==> config.mk <==
export PLATFORM = asap7
export DESIGN_NAME = mc_bridge_flat
export DESIGN_NICKNAME = d
export VERILOG_FILES = /design/src/rtl/mc_bridge_pkg.sv /design/src/rtl/mc_bridge_if.sv /design/src/rtl/mc_bridge_sync_ff.sv /design/src/rtl/mc_bridge.sv /design/src/flat_wrapper.sv
export SDC_FILE = /design/constraint.sdc
export NUM_CORES = 1
export LEC_CHECK = 0
export BUFFER_PORTS_ARGS = -buffer_cell BUFx4_ASAP7_75t_R
export CAP_MARGIN = 30
export CORE_ASPECT_RATIO = 1.4
export CORE_UTILIZATION = 52
export CORNER = TC
export DETAILED_ROUTE_END_ITERATION = 12
export PLACE_DENSITY = 0.79
export SLEW_MARGIN = 20
export SYNTH_ARGS = -nofsm -noshare
export SYNTH_HDL_FRONTEND = slang
export SYNTH_SLANG_ARGS = --single-unit
==> constraint.sdc <==
# times in ps, capacitances in fF
create_clock -name clock -period 395 [get_ports clock]
set_clock_uncertainty 15 [all_clocks]
set_input_delay 79 -clock clock [delete_from_list [all_inputs] [get_ports clock]]
set_output_delay 79 -clock clock [all_outputs]
set_load 5 [all_outputs]
==> src/rtl/mc_bridge_pkg.sv <==
// Shared definitions for the MCU memory-controller bus bridge.
// Holds bus width defaults, register map addresses, error counter width and
// the bridge FSM state encoding. Imported by mc_bridge_if and mc_bridge.
package mc_bridge_pkg;

    localparam int unsigned MC_DATA_WIDTH_DEF = 16;
    localparam int unsigned MC_ADD_WIDTH_DEF  = 6;
    localparam int unsigned NUM_REGS_DEF      = 32;
    localparam int unsigned ERR_WIDTH         = 8;

    // Register map entries used by downstream peripherals
    localparam logic [MC_ADD_WIDTH_DEF-1:0] REG_PWM_ON  = 6'h19;
    localparam logic [MC_ADD_WIDTH_DEF-1:0] REG_PWM_OFF = 6'h1A;

    typedef enum logic [2:0] {
        WAIT_IDLE = 3'd0,
        IDLE      = 3'd1,
        WRITE     = 3'd2,
        RD_LOAD   = 3'd3,
        RD_DRIVE  = 3'd4
    } state_t;

endpackage

==> src/rtl/mc_bridge_if.sv <==
// MCU parallel bus as seen at the FPGA pins.
//   master: MCU side, drives mc_ce/mc_we/mc_oe (active low), mc_add, mc_din
//   slave : bridge side, drives mc_dout and its tristate enable mc_dout_oe
interface mc_bridge_if
    import mc_bridge_pkg::*;
#(
    parameter int unsigned DW = MC_DATA_WIDTH_DEF,
    parameter int unsigned AW = MC_ADD_WIDTH_DEF
) ();

    logic          mc_ce;
    logic          mc_we;
    logic          mc_oe;
    logic [AW-1:0] mc_add;
    logic [DW-1:0] mc_din;
    logic [DW-1:0] mc_dout;
    logic          mc_dout_oe;

    modport master (
        output mc_ce, mc_we, mc_oe, mc_add, mc_din,
        input  mc_dout, mc_dout_oe
    );

    modport slave (
        input  mc_ce, mc_we, mc_oe, mc_add, mc_din,
        output mc_dout, mc_dout_oe
    );

endinterface

==> src/rtl/mc_bridge_sync_ff.sv <==
// Parameterised-width 2-flop synchronizer (sync_ff).
// Ports: clock, reset (sync, active high), d (async in), q (synchronized out).
// RST_VAL sets the reset value (strobes use all-ones = inactive).
// FILTER adds a 2-sample glitch filter: an output bit follows only when both
// synchronizer stages agree, costing one extra clock.
// DELAY adds a plain register stage so data stays aligned with filtered strobes.
module mc_bridge_sync_ff #(
    parameter int unsigned      WIDTH   = 1,
    parameter logic [WIDTH-1:0] RST_VAL = '0,
    parameter bit               FILTER  = 1'b0,
    parameter bit               DELAY   = 1'b0
) (
    input  logic             clock,
    input  logic             reset,
    input  logic [WIDTH-1:0] d,
    output logic [WIDTH-1:0] q
);

    logic [WIDTH-1:0] s1;
    logic [WIDTH-1:0] s2;

    // Two-stage synchronizer
    always_ff @(posedge clock) begin
        if (reset) begin
            s1 <= RST_VAL;
            s2 <= RST_VAL;
        end else begin
            s1 <= d;
            s2 <= s1;
        end
    end

    generate
        if (FILTER) begin : g_filter
            logic [WIDTH-1:0] filt;
            // Stage 1 has had a full clock to settle when read here, same as stage 2's input
            always_ff @(posedge clock) begin
                if (reset) begin
                    filt <= RST_VAL;
                end else begin
                    filt <= ((s1 ~^ s2) & s2) | ((s1 ^ s2) & filt);
                end
            end
            assign q = filt;
        end else if (DELAY) begin : g_delay
            logic [WIDTH-1:0] dly;
            always_ff @(posedge clock) begin
                if (reset) begin
                    dly <= RST_VAL;
                end else begin
                    dly <= s2;
                end
            end
            assign q = dly;
        end else begin : g_plain
            assign q = s2;
        end
    endgenerate

endmodule

==> src/rtl/mc_bridge.sv <==
// MCU memory-controller bus bridge.
// Synchronizes the async active-low ce/we/oe strobes and add/din into the
// clock domain, holds a NUM_REGS x MC_DATA_WIDTH register file, and emits
// single-cycle write/read events for downstream peripherals.
// Ports:
//   clock, reset         system clock, synchronous active-high reset
//   bus (slave)          MCU pins: mc_ce/mc_we/mc_oe/mc_add/mc_din in, mc_dout/mc_dout_oe out
//   reg_q                flat register file, reg k at [k*W +: W]
//   wr_stb/wr_add/wr_data  one-cycle pulse per committed write (any address)
//   rd_stb/rd_add        one-cycle pulse for reads at addresses >= NUM_REGS
//   rd_data              external read data, sampled the cycle after rd_stb
//   err_cnt              saturating protocol-error count
// Build option: define MC_BRIDGE_FILTER_EN to glitch-filter ce/we/oe (+1 clock latency).
module mc_bridge
    import mc_bridge_pkg::*;
#(
    parameter int unsigned MC_DATA_WIDTH = MC_DATA_WIDTH_DEF,
    parameter int unsigned MC_ADD_WIDTH  = MC_ADD_WIDTH_DEF,
    parameter int unsigned NUM_REGS      = NUM_REGS_DEF
) (
    input  logic                              clock,
    input  logic                              reset,
    mc_bridge_if.slave                        bus,
    output logic [NUM_REGS*MC_DATA_WIDTH-1:0] reg_q,
    output logic                              wr_stb,
    output logic [MC_ADD_WIDTH-1:0]           wr_add,
    output logic [MC_DATA_WIDTH-1:0]          wr_data,
    output logic                              rd_stb,
    output logic [MC_ADD_WIDTH-1:0]           rd_add,
    input  logic [MC_DATA_WIDTH-1:0]          rd_data,
    output logic [ERR_WIDTH-1:0]              err_cnt
);

`ifdef MC_BRIDGE_FILTER_EN
    localparam bit FILTER_EN = 1'b1;
`else
    localparam bit FILTER_EN = 1'b0;
`endif
    localparam int unsigned IDX_W      = (NUM_REGS > 1) ? $clog2(NUM_REGS) : 1;
    localparam int unsigned SETTLE_W   = 2;
    localparam int unsigned STROBE_LAT = FILTER_EN ? 3 : 2;
    localparam logic [SETTLE_W-1:0] SETTLE_INIT = SETTLE_W'(STROBE_LAT);

    // Synchronized strobes and data
    logic                     ce_s, we_s, oe_s;
    logic [MC_ADD_WIDTH-1:0]  add_s, add_h;
    logic [MC_DATA_WIDTH-1:0] din_s, din_h;

    mc_bridge_sync_ff #(
        .WIDTH   (3),
        .RST_VAL (3'b111),
        .FILTER  (FILTER_EN),
        .DELAY   (1'b0)
    ) u_sync_strobe (
        .clock (clock),
        .reset (reset),
        .d     ({bus.mc_ce, bus.mc_we, bus.mc_oe}),
        .q     ({ce_s, we_s, oe_s})
    );

    mc_bridge_sync_ff #(
        .WIDTH   (MC_ADD_WIDTH),
        .RST_VAL ('0),
        .FILTER  (1'b0),
        .DELAY   (FILTER_EN)
    ) u_sync_add (
        .clock (clock),
        .reset (reset),
        .d     (bus.mc_add),
        .q     (add_s)
    );

    mc_bridge_sync_ff #(
        .WIDTH   (MC_DATA_WIDTH),
        .RST_VAL ('0),
        .FILTER  (1'b0),
        .DELAY   (FILTER_EN)
    ) u_sync_din (
        .clock (clock),
        .reset (reset),
        .d     (bus.mc_din),
        .q     (din_s)
    );

    // History stage: holds the last sample taken while WE was still low
    always_ff @(posedge clock) begin
        if (reset) begin
            add_h <= '0;
            din_h <= '0;
        end else begin
            add_h <= add_s;
            din_h <= din_s;
        end
    end

    function automatic logic is_internal(input logic [MC_ADD_WIDTH-1:0] a);
        return 32'(a) < NUM_REGS;
    endfunction

    state_t                   state, state_n;
    logic [SETTLE_W-1:0]      settle, settle_n;
    logic                     wr_stb_n, rd_stb_n;
    logic [MC_ADD_WIDTH-1:0]  wr_add_n, rd_add_n;
    logic [MC_DATA_WIDTH-1:0] wr_data_n;
    logic [MC_DATA_WIDTH-1:0] dout_q, dout_n;
    logic                     dout_oe_q, dout_oe_n;
    logic [ERR_WIDTH-1:0]     err_n;
    logic                     err_inc;
    logic                     reg_we;
    logic [MC_DATA_WIDTH-1:0] regs [NUM_REGS];

    // State and registered outputs
    always_ff @(posedge clock) begin
        if (reset) begin
            state     <= WAIT_IDLE;
            settle    <= SETTLE_INIT;
            wr_stb    <= 1'b0;
            wr_add    <= '0;
            wr_data   <= '0;
            rd_stb    <= 1'b0;
            rd_add    <= '0;
            dout_q    <= '0;
            dout_oe_q <= 1'b0;
            err_cnt   <= '0;
        end else begin
            state     <= state_n;
            settle    <= settle_n;
            wr_stb    <= wr_stb_n;
            wr_add    <= wr_add_n;
            wr_data   <= wr_data_n;
            rd_stb    <= rd_stb_n;
            rd_add    <= rd_add_n;
            dout_q    <= dout_n;
            dout_oe_q <= dout_oe_n;
            err_cnt   <= err_n;
        end
    end

    // Next-state and output logic
    always_comb begin
        state_n   = state;
        settle_n  = (settle != '0) ? settle - SETTLE_W'(1) : settle;
        wr_stb_n  = 1'b0;
        wr_add_n  = wr_add;
        wr_data_n = wr_data;
        rd_stb_n  = 1'b0;
        rd_add_n  = rd_add;
        dout_n    = dout_q;
        err_inc   = 1'b0;

        case (state)
            // Synchronizers still hold reset values right after reset; wait
            // until they reflect the pins so a transaction in flight is dropped
            WAIT_IDLE: begin
                if (settle == '0 && ce_s) begin
                    state_n = IDLE;
                end
            end
            IDLE: begin
                if (!ce_s) begin
                    if (!we_s && !oe_s) begin
                        err_inc = 1'b1;
                        state_n = WAIT_IDLE;
                    end else if (!we_s) begin
                        state_n = WRITE;
                    end else if (!oe_s) begin
                        state_n = RD_LOAD;
                    end
                end
            end
            WRITE: begin
                if (!oe_s) begin
                    err_inc = 1'b1;
                    state_n = WAIT_IDLE;
                end else if (we_s) begin
                    wr_stb_n  = 1'b1;
                    wr_add_n  = add_h;
                    wr_data_n = din_h;
                    state_n   = IDLE;
                end else if (ce_s) begin
                    err_inc = 1'b1;
                    state_n = IDLE;
                end
            end
            RD_LOAD: begin
                if (is_internal(add_s)) begin
                    dout_n = regs[IDX_W'(add_s)];
                end else begin
                    rd_stb_n = 1'b1;
                    rd_add_n = add_s;
                end
                state_n = RD_DRIVE;
            end
            RD_DRIVE: begin
                // rd_stb is high only in the first RD_DRIVE cycle of an external read
                if (rd_stb) begin
                    dout_n = rd_data;
                end
                if (oe_s || ce_s) begin
                    state_n = IDLE;
                end
            end
            default: begin
                state_n = WAIT_IDLE;
            end
        endcase

        err_n     = (err_inc && err_cnt != '1) ? err_cnt + ERR_WIDTH'(1) : err_cnt;
        dout_oe_n = (state_n == RD_DRIVE);
        reg_we    = wr_stb_n && is_internal(wr_add_n);
    end

    // Register file, updated in the same cycle wr_stb goes high
    always_ff @(posedge clock) begin
        if (reset) begin
            for (int k = 0; k < NUM_REGS; k++) begin
                regs[k] <= '0;
            end
        end else if (reg_we) begin
            regs[IDX_W'(wr_add_n)] <= wr_data_n;
        end
    end

    generate
        for (genvar k = 0; k < NUM_REGS; k++) begin : g_reg_q
            assign reg_q[k*MC_DATA_WIDTH +: MC_DATA_WIDTH] = regs[k];
        end
    endgenerate

    assign bus.mc_dout    = dout_q;
    assign bus.mc_dout_oe = dout_oe_q;

endmodule

==> src/flat_wrapper.sv <==
// flat-port wrapper written by rule: the top's interface ports become plain ports
module mc_bridge_flat import mc_bridge_pkg::*;
#(
    parameter int unsigned MC_DATA_WIDTH = MC_DATA_WIDTH_DEF,
    parameter int unsigned MC_ADD_WIDTH  = MC_ADD_WIDTH_DEF,
    parameter int unsigned NUM_REGS      = NUM_REGS_DEF
)
  (clock, reset, reg_q, wr_stb, wr_add, wr_data, rd_stb, rd_add, rd_data, err_cnt, bus_mc_ce, bus_mc_we, bus_mc_oe, bus_mc_add, bus_mc_din, bus_mc_dout, bus_mc_dout_oe);
  mc_bridge_if #(.DW((16)), .AW((6))) bus_i ();
  input  logic clock;
  input  logic reset;
  output logic [NUM_REGS*MC_DATA_WIDTH-1:0] reg_q;
  output logic wr_stb;
  output logic [MC_ADD_WIDTH-1:0] wr_add;
  output logic [MC_DATA_WIDTH-1:0] wr_data;
  output logic rd_stb;
  output logic [MC_ADD_WIDTH-1:0] rd_add;
  input  logic [MC_DATA_WIDTH-1:0] rd_data;
  output logic [ERR_WIDTH-1:0] err_cnt;
  input wire logic [$bits(bus_i.mc_ce)-1:0] bus_mc_ce;
  input wire logic [$bits(bus_i.mc_we)-1:0] bus_mc_we;
  input wire logic [$bits(bus_i.mc_oe)-1:0] bus_mc_oe;
  input wire logic [$bits(bus_i.mc_add)-1:0] bus_mc_add;
  input wire logic [$bits(bus_i.mc_din)-1:0] bus_mc_din;
  output wire logic [$bits(bus_i.mc_dout)-1:0] bus_mc_dout;
  output wire logic [$bits(bus_i.mc_dout_oe)-1:0] bus_mc_dout_oe;
  assign bus_i.mc_ce = bus_mc_ce;
  assign bus_i.mc_we = bus_mc_we;
  assign bus_i.mc_oe = bus_mc_oe;
  assign bus_i.mc_add = bus_mc_add;
  assign bus_i.mc_din = bus_mc_din;
  assign bus_mc_dout = bus_i.mc_dout;
  assign bus_mc_dout_oe = bus_i.mc_dout_oe;
  mc_bridge #(.MC_DATA_WIDTH(MC_DATA_WIDTH), .MC_ADD_WIDTH(MC_ADD_WIDTH), .NUM_REGS(NUM_REGS)) u_core (.clock(clock), .reset(reset), .bus(bus_i), .reg_q(reg_q), .wr_stb(wr_stb), .wr_add(wr_add), .wr_data(wr_data), .rd_stb(rd_stb), .rd_add(rd_add), .rd_data(rd_data), .err_cnt(err_cnt));
endmodule
==> asap7_excerpts/config.mk <==
# Some lines of asap7/config.mk
# A value set with ?= is a default, which the design's own settings replace.
export DONT_USE_CELLS          = *x1p*_ASAP7* *xp*_ASAP7*
export DONT_USE_CELLS          += SDF* ICG*
export PLACE_DENSITY ?= 0.60
export MIN_ROUTING_LAYER       ?= M2
export MIN_CLK_ROUTING_LAYER   ?= M4
export MAX_ROUTING_LAYER       ?= M7
==> asap7_excerpts/tech.lef <==
# Some lines of asap7/lef/asap7_tech_1x_201209.lef
LAYER M1
  TYPE ROUTING ;
  DIRECTION VERTICAL ;
  PITCH 0.036 ;
  WIDTH 0.018 ;
END M1
LAYER M2
  TYPE ROUTING ;
  DIRECTION HORIZONTAL ;
  WIDTH 0.018 ;
  PITCH 0.045 0.036 ;
END M2
LAYER M3
  TYPE ROUTING ;
  DIRECTION VERTICAL ;
  PITCH 0.036 ;
  WIDTH 0.018 ;
END M3
LAYER M4
  TYPE ROUTING ;
  DIRECTION HORIZONTAL ;
  PITCH 0.048 ;
  WIDTH 0.024 ;
END M4
LAYER M5
  TYPE ROUTING ;
  DIRECTION VERTICAL ;
  PITCH 0.048 ;
  WIDTH 0.024 ;
END M5
LAYER M6
  TYPE ROUTING ;
  DIRECTION HORIZONTAL ;
  PITCH 0.064 ;
  WIDTH 0.032 ;
END M6
LAYER M7
  TYPE ROUTING ;
  DIRECTION VERTICAL ;
  PITCH 0.064 ;
  WIDTH 0.032 ;
  TYPE ROUTING ;
  DIRECTION VERTICAL ;
END M7
# Some lines of asap7/lef/asap7sc7p5t_28_R_1x_220121a.lef
SITE asap7sc7p5t
  CLASS CORE ;
  SIZE 0.054 BY 0.270 ;
END asap7sc7p5t
==> asap7_excerpts/setRC.tcl <==
# Some lines of asap7/setRC.tcl
# Resistance in kohm and capacitance in fF, per um of wire. Final timing uses extracted values instead.
set_layer_rc -layer M2 -resistance 4.62311E-02 -capacitance 1.84542E-01
set_layer_rc -layer M3 -resistance 3.63251E-02 -capacitance 1.53955E-01
set_layer_rc -layer M4 -resistance 2.03083E-02 -capacitance 1.89434E-01
set_layer_rc -layer M5 -resistance 1.93005E-02 -capacitance 1.71593E-01
set_layer_rc -layer M6 -resistance 1.18619E-02 -capacitance 1.76146E-01
set_layer_rc -layer M7 -resistance 1.25311E-02 -capacitance 1.47030E-01
set_wire_rc -signal -resistance 3.23151E-02 -capacitance 1.73323E-01
set_wire_rc -clock -resistance 5.13971E-02 -capacitance 1.44549E-01
==> asap7_excerpts/cells.lib <==
/* Parts of the Liberty data used for synthesis and timing (excerpt, values as in the source). It
   holds, for a selection of cell families, the type with the most instances after synthesis (run
   1). It also covers part of the worst setup path after layout (run 1). Some of that path's arcs
   have their delay table, with only the index points near the path's slews and loads. Where several
   tables fit an arc's edges, the slowest sets its delay; tables that set no delay on this path are
   left out. The other tables are samples, cut to their first index points. All files have the units
   and conditions of the first. Everything else is left out. */
/* asap7/lib/NLDM/asap7sc7p5t_AO_RVT_TT_nldm_211120.lib.gz */
library (asap7sc7p5t_AO_RVT_TT_nldm_211120) {
  delay_model : table_lookup;
  capacitive_load_unit (1,ff);
  leakage_power_unit : "1pW";
  time_unit : "1ps";
  voltage_unit : "1V";
  nom_temperature : 25;
  nom_voltage : 0.7;
  operating_conditions (PVT_0P7V_25C) {
    process : 1;
    temperature : 25;
    voltage : 0.7;
  }
  lu_table_template (delay_template_7x7_x1) {
    variable_1 : input_net_transition;
    variable_2 : total_output_net_capacitance;
  }
  cell (AO21x1_ASAP7_75t_R) {
    area : 0.08748;
    pin (Y) {
      direction : output;
      function : "(A1 * A2) + (B)";
      timing () {
        related_pin : "B";
        timing_sense : positive_unate;
        timing_type : combinational;
        when : "(!A1 * A2)";
        cell_fall (delay_template_7x7_x1) {
          index_1 ("10, 20");
          index_2 ("1.44, 2.88");
          values ( \
            "25.1099, 30.3734", \
            "27.6486, 32.9208" \
          );
        }
      }
    }
    pin (A1) {
      direction : input;
      capacitance : 0.556025;
      rise_capacitance : 0.556025;
      fall_capacitance : 0.547479;
    }
    pin (A2) {
      direction : input;
      capacitance : 0.57002;
      rise_capacitance : 0.57002;
      fall_capacitance : 0.56961;
    }
    pin (B) {
      direction : input;
      capacitance : 0.570737;
      rise_capacitance : 0.56451;
      fall_capacitance : 0.570737;
    }
  }
  cell (AO221x1_ASAP7_75t_R) {
    area : 0.1458;
    pin (Y) {
      direction : output;
      function : "(A1 * A2) + (B1 * B2) + (C)";
      timing () {
        related_pin : "A2";
        timing_sense : positive_unate;
        timing_type : combinational;
        when : "(A1 * B1 * !B2 * !C)";
        cell_fall (delay_template_7x7_x1) {
          index_1 ("10, 20, 40, 80");
          index_2 ("1.44, 2.88");
          values ( \
            "34.3262, 40.2662", \
            "36.5586, 42.5101", \
            "40.4554, 46.4079", \
            "46.3394, 52.4755" \
          );
        }
      }
    }
    pin (A1) {
      direction : input;
      capacitance : 0.47191;
      rise_capacitance : 0.464921;
      fall_capacitance : 0.47191;
    }
    pin (A2) {
      direction : input;
      capacitance : 0.437606;
      rise_capacitance : 0.435392;
      fall_capacitance : 0.437606;
    }
    pin (B1) {
      direction : input;
      capacitance : 0.517836;
      rise_capacitance : 0.517645;
      fall_capacitance : 0.517836;
    }
    pin (B2) {
      direction : input;
      capacitance : 0.484954;
      rise_capacitance : 0.484954;
      fall_capacitance : 0.479405;
    }
    pin (C) {
      direction : input;
      capacitance : 0.481658;
      rise_capacitance : 0.475252;
      fall_capacitance : 0.481658;
    }
  }
}
/* asap7/lib/NLDM/asap7sc7p5t_INVBUF_RVT_TT_nldm_220122.lib.gz */
library (asap7sc7p5t_INVBUF_RVT_TT_nldm_211120) {
  lu_table_template (delay_template_7x7_x1) {
    variable_1 : input_net_transition;
    variable_2 : total_output_net_capacitance;
  }
  cell (BUFx12f_ASAP7_75t_R) {
    area : 0.26244;
    pin (Y) {
      direction : output;
      function : "A";
      timing () {
        related_pin : "A";
        timing_sense : positive_unate;
        timing_type : combinational;
        cell_rise (delay_template_7x7_x1) {
          index_1 ("10, 20, 40, 80");
          index_2 ("11.52, 23.04");
          values ( \
            "19.547, 24.0485", \
            "22.7676, 27.2723", \
            "27.7024, 32.2982", \
            "34.5034, 39.1339" \
          );
        }
      }
    }
    pin (A) {
      direction : input;
      capacitance : 2.34288;
      rise_capacitance : 2.34288;
      fall_capacitance : 2.34141;
    }
  }
  cell (INVx1_ASAP7_75t_R) {
    area : 0.04374;
    leakage_power () {
      value : 51.1588;
    }
    pin (Y) {
      direction : output;
      function : "!A";
    }
    pin (A) {
      direction : input;
      capacitance : 0.619928;
      rise_capacitance : 0.619928;
      fall_capacitance : 0.619647;
    }
  }
}
/* asap7/lib/NLDM/asap7sc7p5t_OA_RVT_TT_nldm_211120.lib.gz */
library (asap7sc7p5t_OA_RVT_TT_nldm_211120) {
  lu_table_template (delay_template_7x7_x1) {
    variable_1 : input_net_transition;
    variable_2 : total_output_net_capacitance;
  }
  cell (OA211x2_ASAP7_75t_R) {
    area : 0.11664;
    pin (Y) {
      direction : output;
      function : "(A1 * B * C) + (A2 * B * C)";
      timing () {
        related_pin : "C";
        timing_sense : positive_unate;
        timing_type : combinational;
        when : "(A1 * A2 * B)";
        cell_fall (delay_template_7x7_x1) {
          index_1 ("5, 10, 20");
          index_2 ("1.44, 2.88, 5.76");
          values ( \
            "37.0058, 41.0607, 47.5157", \
            "38.6479, 42.7264, 49.1665", \
            "42.104, 46.1781, 52.5883" \
          );
        }
      }
    }
    pin (A1) {
      direction : input;
      capacitance : 0.488092;
      rise_capacitance : 0.483123;
      fall_capacitance : 0.488092;
    }
    pin (A2) {
      direction : input;
      capacitance : 0.516908;
      rise_capacitance : 0.516651;
      fall_capacitance : 0.516908;
    }
    pin (B) {
      direction : input;
      capacitance : 0.393812;
      rise_capacitance : 0.393812;
      fall_capacitance : 0.387549;
    }
    pin (C) {
      direction : input;
      capacitance : 0.404454;
      rise_capacitance : 0.404454;
      fall_capacitance : 0.395856;
    }
  }
}
/* asap7/lib/NLDM/asap7sc7p5t_SEQ_RVT_TT_nldm_220123.lib */
library (asap7sc7p5t_SEQ_RVT_TT_nldm_220123) {
  lu_table_template (delay_template_7x7) {
    variable_1 : input_net_transition;
    variable_2 : total_output_net_capacitance;
  }
  power_lut_template (passive_power_template_7x1) {
    variable_1 : input_transition_time;
  }
  cell (DFFHQNx1_ASAP7_75t_R) {
    area : 0.2916;
    leakage_power () {
      value : 229.737;
    }
    pin (QN) {
      direction : output;
      function : "IQN";
    }
    pin (CLK) {
      direction : input;
      capacitance : 0.474736;
      rise_capacitance : 0.474467;
      fall_capacitance : 0.474736;
      internal_power () {
        when : "(!D * !QN)";
        fall_power (passive_power_template_7x1) {
          index_1 ("5, 10");
          values ( \
            "0.573837, 0.570405" \
          );
        }
      }
    }
    pin (D) {
      direction : input;
      capacitance : 0.558822;
      rise_capacitance : 0.558822;
      fall_capacitance : 0.555706;
    }
    ff (IQN,IQNN) {
      clocked_on : "CLK";
      next_state : "!D";
    }
  }
  cell (DFFHQNx3_ASAP7_75t_R) {
    area : 0.32076;
    pin (QN) {
      direction : output;
      function : "IQN";
      timing () {
        related_pin : "CLK";
        timing_sense : non_unate;
        timing_type : rising_edge;
        cell_rise (delay_template_7x7) {
          index_1 ("20, 40");
          index_2 ("5.76, 11.52");
          values ( \
            "77.0679, 88.8184", \
            "82.5068, 94.2572" \
          );
        }
      }
    }
    pin (CLK) {
      direction : input;
      capacitance : 0.475262;
      rise_capacitance : 0.475262;
      fall_capacitance : 0.474992;
    }
    pin (D) {
      direction : input;
      capacitance : 0.55868;
      rise_capacitance : 0.55868;
      fall_capacitance : 0.555974;
    }
    ff (IQN,IQNN) {
      clocked_on : "CLK";
      next_state : "!D";
    }
  }
}
/* asap7/lib/NLDM/asap7sc7p5t_SIMPLE_RVT_TT_nldm_211120.lib.gz */
library (asap7sc7p5t_SIMPLE_RVT_TT_nldm_211120) {
  lu_table_template (delay_template_7x7_x1) {
    variable_1 : input_net_transition;
    variable_2 : total_output_net_capacitance;
  }
  power_lut_template (power_template_7x7_x1) {
    variable_1 : input_transition_time;
    variable_2 : total_output_net_capacitance;
  }
  cell (NAND2x1_ASAP7_75t_R) {
    area : 0.08748;
    pin (Y) {
      direction : output;
      function : "(!A) + (!B)";
      timing () {
        related_pin : "A";
        timing_sense : negative_unate;
        timing_type : combinational;
        cell_fall (delay_template_7x7_x1) {
          index_1 ("10, 20");
          index_2 ("0.72, 1.44, 2.88");
          values ( \
            "8.81233, 10.9406, 15.108", \
            "10.6367, 13.1409, 17.5877" \
          );
        }
      }
    }
    pin (A) {
      direction : input;
      capacitance : 0.990183;
      rise_capacitance : 0.990183;
      fall_capacitance : 0.953971;
    }
    pin (B) {
      direction : input;
      capacitance : 0.990331;
      rise_capacitance : 0.988843;
      fall_capacitance : 0.990331;
    }
  }
  cell (OR3x1_ASAP7_75t_R) {
    area : 0.08748;
    leakage_power () {
      value : 98.7865;
    }
    pin (Y) {
      direction : output;
      function : "(A) + (B) + (C)";
      timing () {
        related_pin : "A";
        timing_sense : positive_unate;
        timing_type : combinational;
        cell_fall (delay_template_7x7_x1) {
          index_1 ("10, 20, 40");
          index_2 ("2.88, 5.76, 11.52");
          values ( \
            "36.3023, 46.604, 65.7187", \
            "39.1567, 49.4658, 68.614", \
            "44.7739, 55.0552, 74.2353" \
          );
        }
      }
      internal_power () {
        related_pin : "C";
        rise_power (power_template_7x7_x1) {
          index_1 ("5, 10");
          index_2 ("0.72, 1.44, 2.88");
          values ( \
            "0.0965984, 0.10064, 0.104127", \
            "0.0930368, 0.0970033, 0.101123" \
          );
        }
      }
    }
    pin (A) {
      direction : input;
      capacitance : 0.591509;
      rise_capacitance : 0.591509;
      fall_capacitance : 0.589412;
    }
    pin (B) {
      direction : input;
      capacitance : 0.553062;
      rise_capacitance : 0.541743;
      fall_capacitance : 0.553062;
    }
    pin (C) {
      direction : input;
      capacitance : 0.553348;
      rise_capacitance : 0.540973;
      fall_capacitance : 0.553348;
    }
  }
}
== Cells and area after synthesis (run 1), for the excerpt's cell types ==
Cells by type
  DFFHQNx1: count 643, area of all instances 187.499 um^2
  INVx1: count 636, area of all instances 27.819 um^2
  OR3x1: count 441, area of all instances 38.579 um^2
  AO21x1: count 211, area of all instances 18.458 um^2
  NAND2x1: count 204, area of all instances 17.846 um^2
  OA211x2: count 189, area of all instances 22.045 um^2
  AO221x1: count 32, area of all instances 4.666 um^2
  BUFx12f: count 2, area of all instances 0.525 um^2
  other types (31): count 1344, area of all instances 135.419 um^2
  total: count 3702, area of all instances 452.855 um^2

== Slew, load and delay along the final worst setup path (run 1) ==
With extracted wires. A load is pins plus wire; the timer also models wire resistance, so a delay can differ from the table's value at that load.
Start of the path
  kind: register to register
  launch clock arrival: 103.8 ps
Arc by arc
  DFFHQNx3: arc CLK to QN, edges rise to rise, wire delay to the input 0.0 ps, slew at the input 20.5 ps, load capacitance 7.30 fF, arc delay 80.0 ps, output arrival 183.9 ps
  BUFx12f: arc A to Y, edges rise to rise, wire delay to the input 1.0 ps, slew at the input 43.7 ps, load capacitance 12.56 fF, arc delay 27.0 ps, output arrival 211.9 ps
  BUFx12f: arc A to Y, edges rise to rise, wire delay to the input 2.8 ps, slew at the input 19.0 ps, load capacitance 12.99 fF, arc delay 22.1 ps, output arrival 236.8 ps
  NAND2x1: arc A to Y, edges rise to fall, wire delay to the input 3.0 ps, slew at the input 18.3 ps, load capacitance 0.57 fF, arc delay 9.8 ps, output arrival 249.6 ps
  OA211x2: arc C to Y, edges fall to fall, wire delay to the input 0.1 ps, slew at the input 14.7 ps, load capacitance 0.72 fF, arc delay 38.2 ps, output arrival 287.8 ps
  AO21x1: arc B to Y, edges fall to fall, wire delay to the input 0.1 ps, slew at the input 12.9 ps, load capacitance 1.73 fF, arc delay 26.8 ps, output arrival 314.7 ps
  OR3x1: arc A to Y, edges fall to fall, wire delay to the input 0.4 ps, slew at the input 17.0 ps, load capacitance 3.14 fF, arc delay 38.8 ps, output arrival 353.8 ps
  AO221x1: arc A2 to Y, edges fall to fall, wire delay to the input 1.2 ps, slew at the input 29.5 ps, load capacitance 2.61 fF, arc delay 42.9 ps, output arrival 398.0 ps
  OA211x2: arc B to Y, edges fall to fall, wire delay to the input 0.8 ps, slew at the input 25.7 ps, load capacitance 1.33 fF, arc delay 41.9 ps, output arrival 440.7 ps
  OA211x2: arc A1 to Y, edges fall to fall, wire delay to the input 0.2 ps, slew at the input 14.9 ps, load capacitance 0.79 fF, arc delay 32.3 ps, output arrival 473.2 ps
At the end point
  arrival time: 473.2 ps
  required time: 473.3 ps
  setup slack: 0.1 ps

==> run summary, run 1 <==
Post-Syn Area: 453 sq um
Lkg Pwr: 637 nW
Worst Path Max Fanout: 13
Worst Tran Pin Value: 224 ps
Placement Setup Slack: -19.1 ps
CTS clock-pin slew for the worst setup and hold paths: 20 ps
Die Area: 995 sq um
Post-synthesis simple-gate area fraction: 18.4%
Finished Layout Cells: 4545
Post-Syn Nets: 3745
Seq/Total Area, Yosys: 41.4%
Area Overhead vs Synth: 19.7%
Crit-path cells: BUFx12f -> BUFx12f -> NAND2x1 -> OA211x2 -> AO21x1 -> OR3x1 -> AO221x1 -> OA211x2 -> OA211x2
RR Endpoint: u_core.bus.mc_dout[11]
Fin util: 62.5%
Largest cells by area after synthesis: DFFHQNx1 41%, OAI21x1 10%, OR3x1 8.5%
Vias in the first global route: 31900
H-tree levels: 1
Avg Vias per Cell: 8.49
Ant diodes: 0
Total global routing overflow: 0
Crit end category: flip-flop
Dominant synthesized flop cell: DFFHQNx1
Crit-path most repeated cell: OA211x2
Peak VDD IR: 0.00459 V
Synthesized instance count: 3702
Max Slew Vio Count: 0
IO Pins: 610
CTS root buf: BUFx8
Synth top area share: 41.4%
Reg2Reg Depth: 9
First-pass GRT wire length: 21400 um
Yosys reg bits: 643
Total power: 3.52 mW
CTS tree: built
Hold EP: u_core.bus.mc_dout[12]
Nets: 4306
XOR/XNOR Fraction of Synth Area: 0.177%
Layout cell share with drive strength beyond 1: 34.9%
Final count of negative-setup-slack endpoints: 0
Critical Path RT: 473 ps
Slew Limit Headroom: 30.0%
Starting Density: 52.2%
Worst Path Arrival: 473 ps
Adder-cell share of the synthesized area: 0%
CP startpoint kind: flip-flop
IO buf count: 609
Worst-Skew Late Latency: 109 ps
Drt first pass iters: 4
Final GP Congestion: 0.634
Hold Path Cell Cnt: 4
Yosys top cell by area: DFFHQNx1
Wire length per cell: 3.44 um
Post-DP HPWL: 11600 um
Ys Warns: 1
Final hold vios: 0
Reg2reg start: u_core.u_sync_add.q[1]
Largest net degree at the start of global routing: 183
Gr usage total: 17.9%
Die width: 26.9 um
Count of different cell masters after synthesis: 39
Cts bufs inserted: 31
Crit path kind: reg -> reg
DP Cell Count: 4400
Flop-to-flop setup slack: 0.1 ps
CP max stage cell: DFFHQNx3
CTS max path bufs: 3
Fin worst setup slack: 0.112 ps
Critical path's largest stage delay: 80 ps
Fraction of registers with async set or reset after synthesis: 0%
FMAX: 2530 MHz
Largest family of logic cells by synthesized area: compound AO/OA/AOI/OAI gates
Power per Cell Area: 6490 nW/um^2
Period utilization: 100%
RSZ-0062 raised after global routing: yes
Min-delay src: rd_data[12]
Vias: 38600
Number of max-cap violations: 0
Cell row count: 129
DRT iter0 DRCs: 1073
Min-delay worst type: in -> reg
Core Region: 867 sq um
Min Tclk post-route: 395 ps
# fillers: 4515
Status: completed
Final ANT Viol Nets: 0
Die Y: 36.9 um
Residual DRC: 0
Compound-Gate Fraction of Synth Area: 28.1%
Clock tree sinks: 643
Synthesized area per cell: 0.122 sq um
DRT Wirelength: 15600 um
per-stage QoR:
step | area (sq um) | setup TNS (ps) | hold WS [ps]
finish | 542 | 0 | 9.61
floorplan | 453 | 0 | 30.7
global route | 542 | -5.00 | 4.00
global placement | 517 | -175 | 31.3
detailed placement | 517 | -394 | 31.4
CTS | 537 | 0 | 4.63
worst max-delay path, delay by kind of cell (launching register included):
| family | cells | cell delay [ps] |
|---|---|---|
| AO/OA/AOI/OAI | 5 | 182 |
| buffers and inverters | 2 | 49 |
| AND/OR/NAND/NOR | 2 | 49 |
| flip-flops | 1 | 80 |
what timing repair did:
item / CTS / global route
pin swaps: 4 / 22
endpoints found under the hold margin: 46 / 0
hold buffers: 59 / 0
gates resized for setup: 11 / 30
cloned: 0 / 5
setup buffers: 13 / 8
setup endpoints to repair: 338 / 267
cell families (layout without fill, tap and decap cells):
group                  count (synthesis)  in the layout
buffers and inverters                979           1564
AO/OA/AOI/OAI                       1139           1139
flip-flops                           643            643
XOR/XNOR                               5              5
AND/OR/NAND/NOR                      936            936
where the power goes:
part	internal (mW)	switching, mW	total, mW
clock	0.661	0.690	1.35
sequential	1.93	0.00721	1.94
combinational	0.102	0.129	0.231
total	2.69	0.826	3.52
cell usage after synthesis (7+ instances only):
cell type and n:
AND2x2 155, AO221x1 32, BUFx3 39, OAI21x1 406
NOR2x2 7, OR2x2 11, AOI21x1 26, BUFx2 292
DFFHQNx1 643, NAND2x1 204, OR4x1 9, INVx1 636
AOI22x1 8, OA211x2 189, AO21x1 211, OA21x2 180
AND3x1 15, NOR2x1 75, AO32x1 66, OR3x1 441
AOI221x1 20
layer usage:
metal / GRT usage [%] / vias up / wire length (um)
M1: - / 13400 / -
M2: 40.3 / 20700 / 4990
M3: 35.8 / 4013 / 7350
M4: 6.28 / 539 / 2530
M5: 4.96 / 8 / 766
M6: 0 / 0 / 4
M7: 0 / - / 0
worst max path at each step:
| stage | startpoint | to | slack, ps | cells past startpoint |
|---|---|---|---|---|
| after detailed placement | u_core.u_sync_add.q[0] | u_core.bus.mc_dout[11] | -19 | 6 |
| after global routing | u_core.u_sync_add.q[1] | u_core.bus.mc_dout[2] | -3 | 9 |
| after CTS | u_core.bus.mc_dout_oe | u_core.regs[25][11] | 0.06 | 9 |
| final | u_core.u_sync_add.q[1] | u_core.bus.mc_dout[11] | 0.1 | 9 |
| after global placement | u_core.u_sync_add.q[0] | u_core.bus.mc_dout[11] | -20 | 6 |
| after floorplan | u_core.state[0] | u_core.regs[19][10] | 7 | 10 |
layout by cell type, fill, tap and decap left out, types with 4 or more instances in the layout:
cell type  netlist  final
AOI221x1        20     20
AOI22x1          8      8
INVx3            0      5
AND4x1           5      4
AND2x4           1     13
BUFx2          292     65
OA211x2        189    189
BUFx3           39    102
NAND2x1        204    204
OA21x2         180    180
NOR2x1          75     74
AO32x1          66     66
INVx1          636    633
OAI21x1        406    406
OR3x1          441    441
BUFx12f          2      5
AND2x2         155    143
BUFx10           0      9
BUFx24           0      8
BUFx6f           5     77
BUFx4            0    609
BUFx4f           3      6
AO221x1         32     32
AND3x1          15     13
DFFHQNx1       643    639
OR2x2           11      9
AO21x2           0      4
NOR2x2           7      8
AO21x1         211    207
XNOR2x2          4      4
BUFx16f          0     31
OR4x1            9      9
AOI21x1         26     26
registers in the layout (all words and copies together), names as in the netlist:
| name | count |
|---|---|
| u_core.add_h | 6 |
| u_core.bus.mc_dout | 16 |
| u_core.bus.mc_dout_oe | 1 |
| u_core.din_h | 16 |
| u_core.err_cnt | 8 |
| u_core.rd_add | 6 |
| u_core.rd_stb | 1 |
| u_core.regs | 512 |
| u_core.settle | 2 |
| u_core.state | 2 |
| u_core.u_sync_add.q | 6 |
| u_core.u_sync_add.s1 | 6 |
| u_core.u_sync_din.q | 16 |
| u_core.u_sync_din.s1 | 16 |
| u_core.u_sync_strobe.q | 3 |
| u_core.u_sync_strobe.s1 | 3 |
| u_core.wr_add | 6 |
| u_core.wr_data | 16 |
| u_core.wr_stb | 1 |
area by class of cell:
cell class              instances  area [sq um]  area share [%]
multi-input cells            2080           212            39.1
flip-flops and latches        643           188            34.6
repair buffers                869          92.9            17.1
inverters                     638          28.1            5.18
clock buffers                  47          12.2            2.25
well taps                     258          7.52            1.39
clock inverters                10          1.81           0.334
Note: power is estimated with default switching activity, not from simulation.
==> run 2, diff against run 1 <==
--- a/config.mk
+++ b/config.mk
@@ -12,4 +12,6 @@
 export CORNER = TC
+export CTS_CLUSTER_DIAMETER = 8
 export DETAILED_ROUTE_END_ITERATION = 12
 export PLACE_DENSITY = 0.79
+export SETUP_SLACK_MARGIN = 30.0
 export SLEW_MARGIN = 20
==> constraint.sdc (replaced) <==
# times in ps, capacitances in fF
create_clock -name clock -period 395 [get_ports clock]
set_clock_uncertainty 15 [all_clocks]
set_input_delay 39.5 -clock clock [delete_from_list [all_inputs] [get_ports clock]]
set_output_delay 39.5 -clock clock [all_outputs]
set_load 5 [all_outputs]
==> run 2 against run 1 <==
  * The run now ends with negative setup slack unresolved
  * Sequential cell count unchanged
  * Via count rose by 5.9%
  * Register-to-register slack worse by 9 ps
  * Die area is the same
  * Non-clock buffer count up 195
  * Sequential power barely moved
  * Core utilization up 3.7 points
  * Fmax fell by 2.3%
  * Setup slack worse by 9.2 ps
  * Largest cell class unchanged
==> run summary, run 2 (synthesized netlist as in run 1, its figures left out) <==
CTS clock-pin slew for the worst setup and hold paths: 19 ps
Gr usage total: 18.5%
Crit path kind: reg -> reg
Worst Tran Pin Value: 261 ps
Total power: 3.63 mW
Period utilization: 102%
Largest Register: u_core.regs
Post-DP HPWL: 11700 um
Hold EP: u_core.bus.mc_dout[9]
Lkg Pwr: 711 nW
Status: finished, violations left
IO Pins: 610
Placed Instance Area: 518 sq um
Hold Path Cell Cnt: 5
Avg Vias per Cell: 8.60
CTS max path bufs: 3
NetSw: 866 uW
Wire length per cell: 3.58 um
Nets: 4515
Fin worst setup slack: -9.08 ps
Area Overhead vs Synth: 26.8%
Commonest non-fill, non-tap cell in the layout: DFFHQNx1
Most frequent cells in the layout: 639 x DFFHQNx1, 633 x INVx1, 614 x BUFx4
Final instance area: 574 sq um
Critical Path RT: 471 ps
Drt first pass iters: 4
Max Slew Vio Count: 0
Final hold vios: 0
Vias: 40900
Fin util: 66.2%
Worst Path Max Fanout: 61
Total global routing overflow: 0
Number of max-cap violations: 0
Worst Path Arrival: 480 ps
CTS tree: built
IO buf count: 609
Comb power frac: 7.1%
Max FFs per register: 512
Vias in the first global route: 32800
DP Cell Count: 4406
First-pass GRT wire length: 22000 um
Starting Density: 52.2%
Min Tclk post-route: 404 ps
Cell row count: 129
Slew Limit Headroom: 18.5%
CP startpoint kind: flip-flop
RSZ-0062 raised after global routing: yes
FMAX: 2470 MHz
Core Region: 867 sq um
Largest net degree at the start of global routing: 160
Worst-Skew Late Latency: 100 ps
Final GP Congestion: 0.640
Min-delay src: rd_data[9]
Final ANT Viol Nets: 0
Clk network pwr share: 39.4%
Internal power: 2.76 mW
Setup TNS: -36.2 ps
Finished Layout Cells: 4754
Net Sw Frac: 23.9%
H-tree levels: 2
Failing checks: negative setup slack
Residual DRC: 0
DRT iter0 DRCs: 1112
Layout cell share with drive strength beyond 1: 38.8%
Die Area: 995 sq um
Final count of negative-setup-slack endpoints: 13
Flop-to-flop setup slack: -9 ps
DRT Wirelength: 17000 um
Reg2Reg Depth: 7
Die width: 26.9 um
CTS root buf: BUFx8
Min-delay worst type: in -> reg
Crit end category: flip-flop
Reg2reg start: u_core.u_sync_add.q[0]
Flop pwr share: 53.4%
Peak VDD IR: 0.00334 V
Ant diodes: 0
Final Hold Slack: 3.38 ps
Clock tree sinks: 643
Power per Cell Area: 6330 nW/um^2
RR Endpoint: u_core.bus.mc_dout[13]
Die Y: 36.9 um
Cts bufs inserted: 35
Placement Setup Slack: -2.39 ps
run 2: cell count changes in the layout (fill, tap and decap cells not counted), sizes merged:
cell | previous run | this run
NOR2 | 82 | 84
BUF | 916 | 1114
INV | 644 | 645
AND2 | 156 | 163
OR2 | 12 | 13
run 2: worst max-delay path, cell delays in order (launching register included):
cell	delay (ps)
DFFHQNx3	90
BUFx6f	45
OA211x2	53
OA21x2	25
AO21x1	32
AO21x1	33
OA211x2	35
OA211x2	32
run 2: cell type report:
| type | instances | area [sq um] |
|---|---|---|
| well taps | 258 | 7.52 |
| flip-flops and latches | 643 | 188 |
| clock buffers | 50 | 13.0 |
| inverters | 638 | 28.2 |
| fillers | 4244 | 293 |
| clock inverters | 11 | 2.13 |
| repair buffers | 1064 | 119 |
| multi-input cells | 2090 | 217 |
run 2: what timing repair did:
| action | 4_1_cts | 5_1_grt |
|---|---|---|
| hold endpoints to repair | 60 | 6 |
| pin swaps | 31 | 162 |
| hold buffers | 113 | 6 |
| setup buffers | 38 | 60 |
| cloned | 15 | 52 |
| gates resized for setup | 87 | 214 |
| endpoints found under the setup margin | 519 | 520 |
run 2: per-layer routing:
metal  wire [um]  GRT usage (%)
M2          4830           40.1
M3          8160           37.7
M4          2980           6.43
M5          1030           6.26
M6            22              0
M7             0              0
run 2: how the worst max path moves through the flow:
stage	from	to	cells past startpoint
after floorplan	u_core.bus.mc_dout_oe	u_core.regs[19][10]	11
after global placement	u_core.u_sync_add.q[0]	u_core.bus.mc_dout[0]	8
after detailed placement	u_core.bus.mc_dout_oe	u_core.regs[13][13]	9
after CTS	u_core.bus.mc_dout_oe	u_core.regs[13][4]	9
after global routing	u_core.u_sync_add.q[1]	u_core.bus.mc_dout[14]	11
final	u_core.u_sync_add.q[0]	u_core.bus.mc_dout[13]	7
run 2: power groups by stage:
stage	clock network, mW	logic, mW	registers [mW]
after CTS	1.41	0.232	1.95
after global routing	1.47	0.263	1.94
after floorplan	0	0.158	2.01
after detailed placement	0	0.201	2.01
final	1.43	0.259	1.94
after global placement	0	0.199	2.01
==> run 3, diff against run 2 <==
Settings changed: CTS_CLUSTER_SIZE set to 30, SYNTH_HIERARCHICAL set to 1, SYNTH_MINIMUM_KEEP_SIZE set to 0.
==> run 3 against run 2 <==
  * Fmax decreased by 3.1%
  * Setup slack lost 13 ps
  * Count of clock-buffer cells in the layout decreased by 11
  * Die area grew 2.9%
  * Power increased by 1.4%
  * Critical path depth up 1
  * Clock power up 3%
  * Final area up 2.0%
  * Largest cell class unchanged
  * Synthesized cell count up 1.2%
  * Wire length is 1.2% lower
  * The run still ends with negative setup slack unresolved
==> run summary, run 3 <==
Critical path's largest stage delay: 62 ps
CTS clock-pin slew for the worst setup and hold paths: 22 ps
RR Endpoint: u_core/bus.mc_dout[3]
Ant diodes: 0
Total power: 3.68 mW
Max Slew Vio Count: 0
Cell row count: 131
Crit end category: flip-flop
M2 WL: 4880 um
Placed Instance Area: 529 sq um
Drt first pass iters: 5
Register Area: 188 sq um
Synth cell count leaders: 681 x INVx1, 643 x DFFHQNx1, 347 x OR3x1
IO Pins: 610
Status: finished, violations left
Final count of negative-setup-slack endpoints: 12
Die Y: 37.5 um
CP max stage cell: DFFHQNx1
DP Cell Count: 4513
Crit path kind: reg -> reg
Ys Warns: 36
Yosys top cell by area: DFFHQNx1
Nets: 4514
First-pass GRT wire length: 22600 um
IO buf count: 609
Max FFs per register: 512
Reg2Reg Depth: 8
FMAX: 2400 MHz
Hold EP: u_core/bus.mc_dout[2]
Top Layer Used: M7
Post-DP HPWL: 11500 um
Net Sw Frac: 26.0%
Number of max-cap violations: 0
M4 Routed Length: 2880 um
Worst Tran Pin Value: 171 ps
Largest net degree at the start of global routing: 183
DRT Wirelength: 16800 um
Lkg Pwr: 697 nW
DRT iter0 DRCs: 1089
Peak VDD IR: 0.00437 V
Gr usage total: 18.6%
Final hold vios: 0
Die width: 27.3 um
Internal power: 2.73 mW
Total global routing overflow: 0
Clk network pwr share: 39.8%
Synthesized instance count: 3748
RSZ-0062 raised after global routing: yes
Largest Register: u_core/regs
Vias: 40000
Final GP Congestion: 0.637
Worst Path Max Fanout: 81
M3 WL post-DR: 7930 um
Core Region: 894 sq um
Final Hold Slack: 6.47 ps
Residual DRC: 0
Fraction of registers with async set or reset after synthesis: 0%
Synthesized area per cell: 0.125 sq um
Starting Density: 52.2%
Post-Syn Nets: 3791
Fin util: 65.5%
Flop pwr share: 52.5%
Multi-input gate area: 229 sq um
Worst-Skew Late Latency: 98 ps
Count of different cell masters after synthesis: 41
Final ANT Viol Nets: 0
Clock tree sinks: 643
Crit-path cells: INVx4 -> BUFx24 -> AND2x2 -> AO21x1 -> AO221x1 -> OA211x2 -> OR3x1 -> AOI221x1
Min-delay worst type: in -> reg
Post-Syn Area: 467 sq um
Synth top area share: 40.2%
Slew Limit Headroom: 46.6%
Failing checks: negative setup slack
Power per Cell Area: 6290 nW/um^2
Comb power frac: 7.7%
H-tree levels: 2
Setup TNS: -156 ps
CTS tree: built
Avg Vias per Cell: 8.29
Reg2reg start: u_core/u_sync_add/q[0]
Layout cell share with drive strength beyond 1: 38.9%
Largest cells by area after synthesis: DFFHQNx1 40%, OR3x1 6.5%, OAI21x1 6.5%
Fin worst setup slack: -22.1 ps
Most common cell in the netlist: INVx1
CTS max path bufs: 3
CTS root buf: BUFx8
Period utilization: 106%
Hold Path Cell Cnt: 4
Vias in the first global route: 34000
Area Overhead vs Synth: 25.4%
# fillers: 4283
Most frequent cells in the layout: 669 x INVx1, 642 x DFFHQNx1, 609 x BUFx4
Dominant synthesized flop cell: DFFHQNx1
CP startpoint kind: flip-flop
Seq/Total Area, Yosys: 40.2%
Flop-to-flop setup slack: -22 ps
Critical Path RT: 453 ps
Commonest non-fill, non-tap cell in the layout: INVx1
Finished Layout Cells: 4821
Die Area: 1020 sq um
Final instance area: 585 sq um
Cts bufs inserted: 35
NetSw: 956 uW
Worst Path Arrival: 475 ps
Wire length per cell: 3.49 um
Min-delay src: rd_data[2]
Min Tclk post-route: 417 ps
Yosys reg bits: 643
Placement Setup Slack: -14.1 ps
[run 3: cells by family (layout without fill, tap and decap cells)]
logic type / Yosys count / in the layout / share of synthesized area [%]
buffers and inverters: 1034 / 1773 / 13.1
and+or+nand+nor: 978 / 984 / 21.1
DFF: 643 / 643 / 40.2
xor gates and xnor gates: 3 / 3 / 0.103
AOI/OAI and AO/OA: 1090 / 1090 / 25.5
[run 3: worst max path at each step]
stage                     slack [ps]                 startpoint                     end  cells past startpoint
final                            -22     u_core/u_sync_add/q[0]   u_core/bus.mc_dout[3]                      8
after global routing             -13     u_core/u_sync_add/q[0]  u_core/bus.mc_dout[15]                      8
after CTS                         10            u_core/state[2]     u_core/regs[14][15]                     11
after detailed placement         -14  u_core/u_sync_strobe/q[1]      u_core/regs[28][5]                      9
after global placement           -14  u_core/u_sync_strobe/q[1]     u_core/regs[28][10]                      9
after floorplan                   26            u_core/state[2]      u_core/regs[5][12]                     11
[run 3: timing repair]
action                                 CTS  global route
setup buffers                           39            21
pin swaps                               52           116
hold buffers                           136             1
endpoints found under the hold margin   65             1
resized for setup                      194           113
gates cloned                            35            11
setup endpoints to repair              529           527
[run 3: power groups by stage]
| stage | Clock [mW] | Combinational [mW] | Sequential, mW |
|---|---|---|---|
| floorplan | 0 | 0.182 | 2.01 |
| global placement | 0 | 0.223 | 2.01 |
| detailed placement | 0 | 0.226 | 2.01 |
| CTS | 1.45 | 0.262 | 1.94 |
| global route | 1.51 | 0.287 | 1.93 |
| finish | 1.47 | 0.282 | 1.93 |
[run 3: cell type report]
type                    instances  share of cell area, %
clock inverters                20                  0.934
clock buffers                  39                   1.94
multi-input cells            2077                   39.0
flip-flops and latches        643                   32.0
repair buffers               1027                   19.2
inverters                     687                   5.25
well taps                     328                   1.63
[run 3: worst max-delay path, delay by kind of cell (launching register included)]
family,cells,cell delay [ps]
AO/OA/AOI/OAI,4,104
AND/OR/NAND/NOR,2,89
buffers and inverters,2,65
flip-flops,1,62
[run 3: layer usage]
| metal | global-route usage, % | up-vias |
|---|---|---|
| M3 | 37.2 | 4395 |
| M6 | 0 | 2 |
| M4 | 7.13 | 647 |
| M1 | - | 13800 |
| M2 | 39.8 | 21200 |
| M7 | 0 | - |
| M5 | 7.30 | 6 |
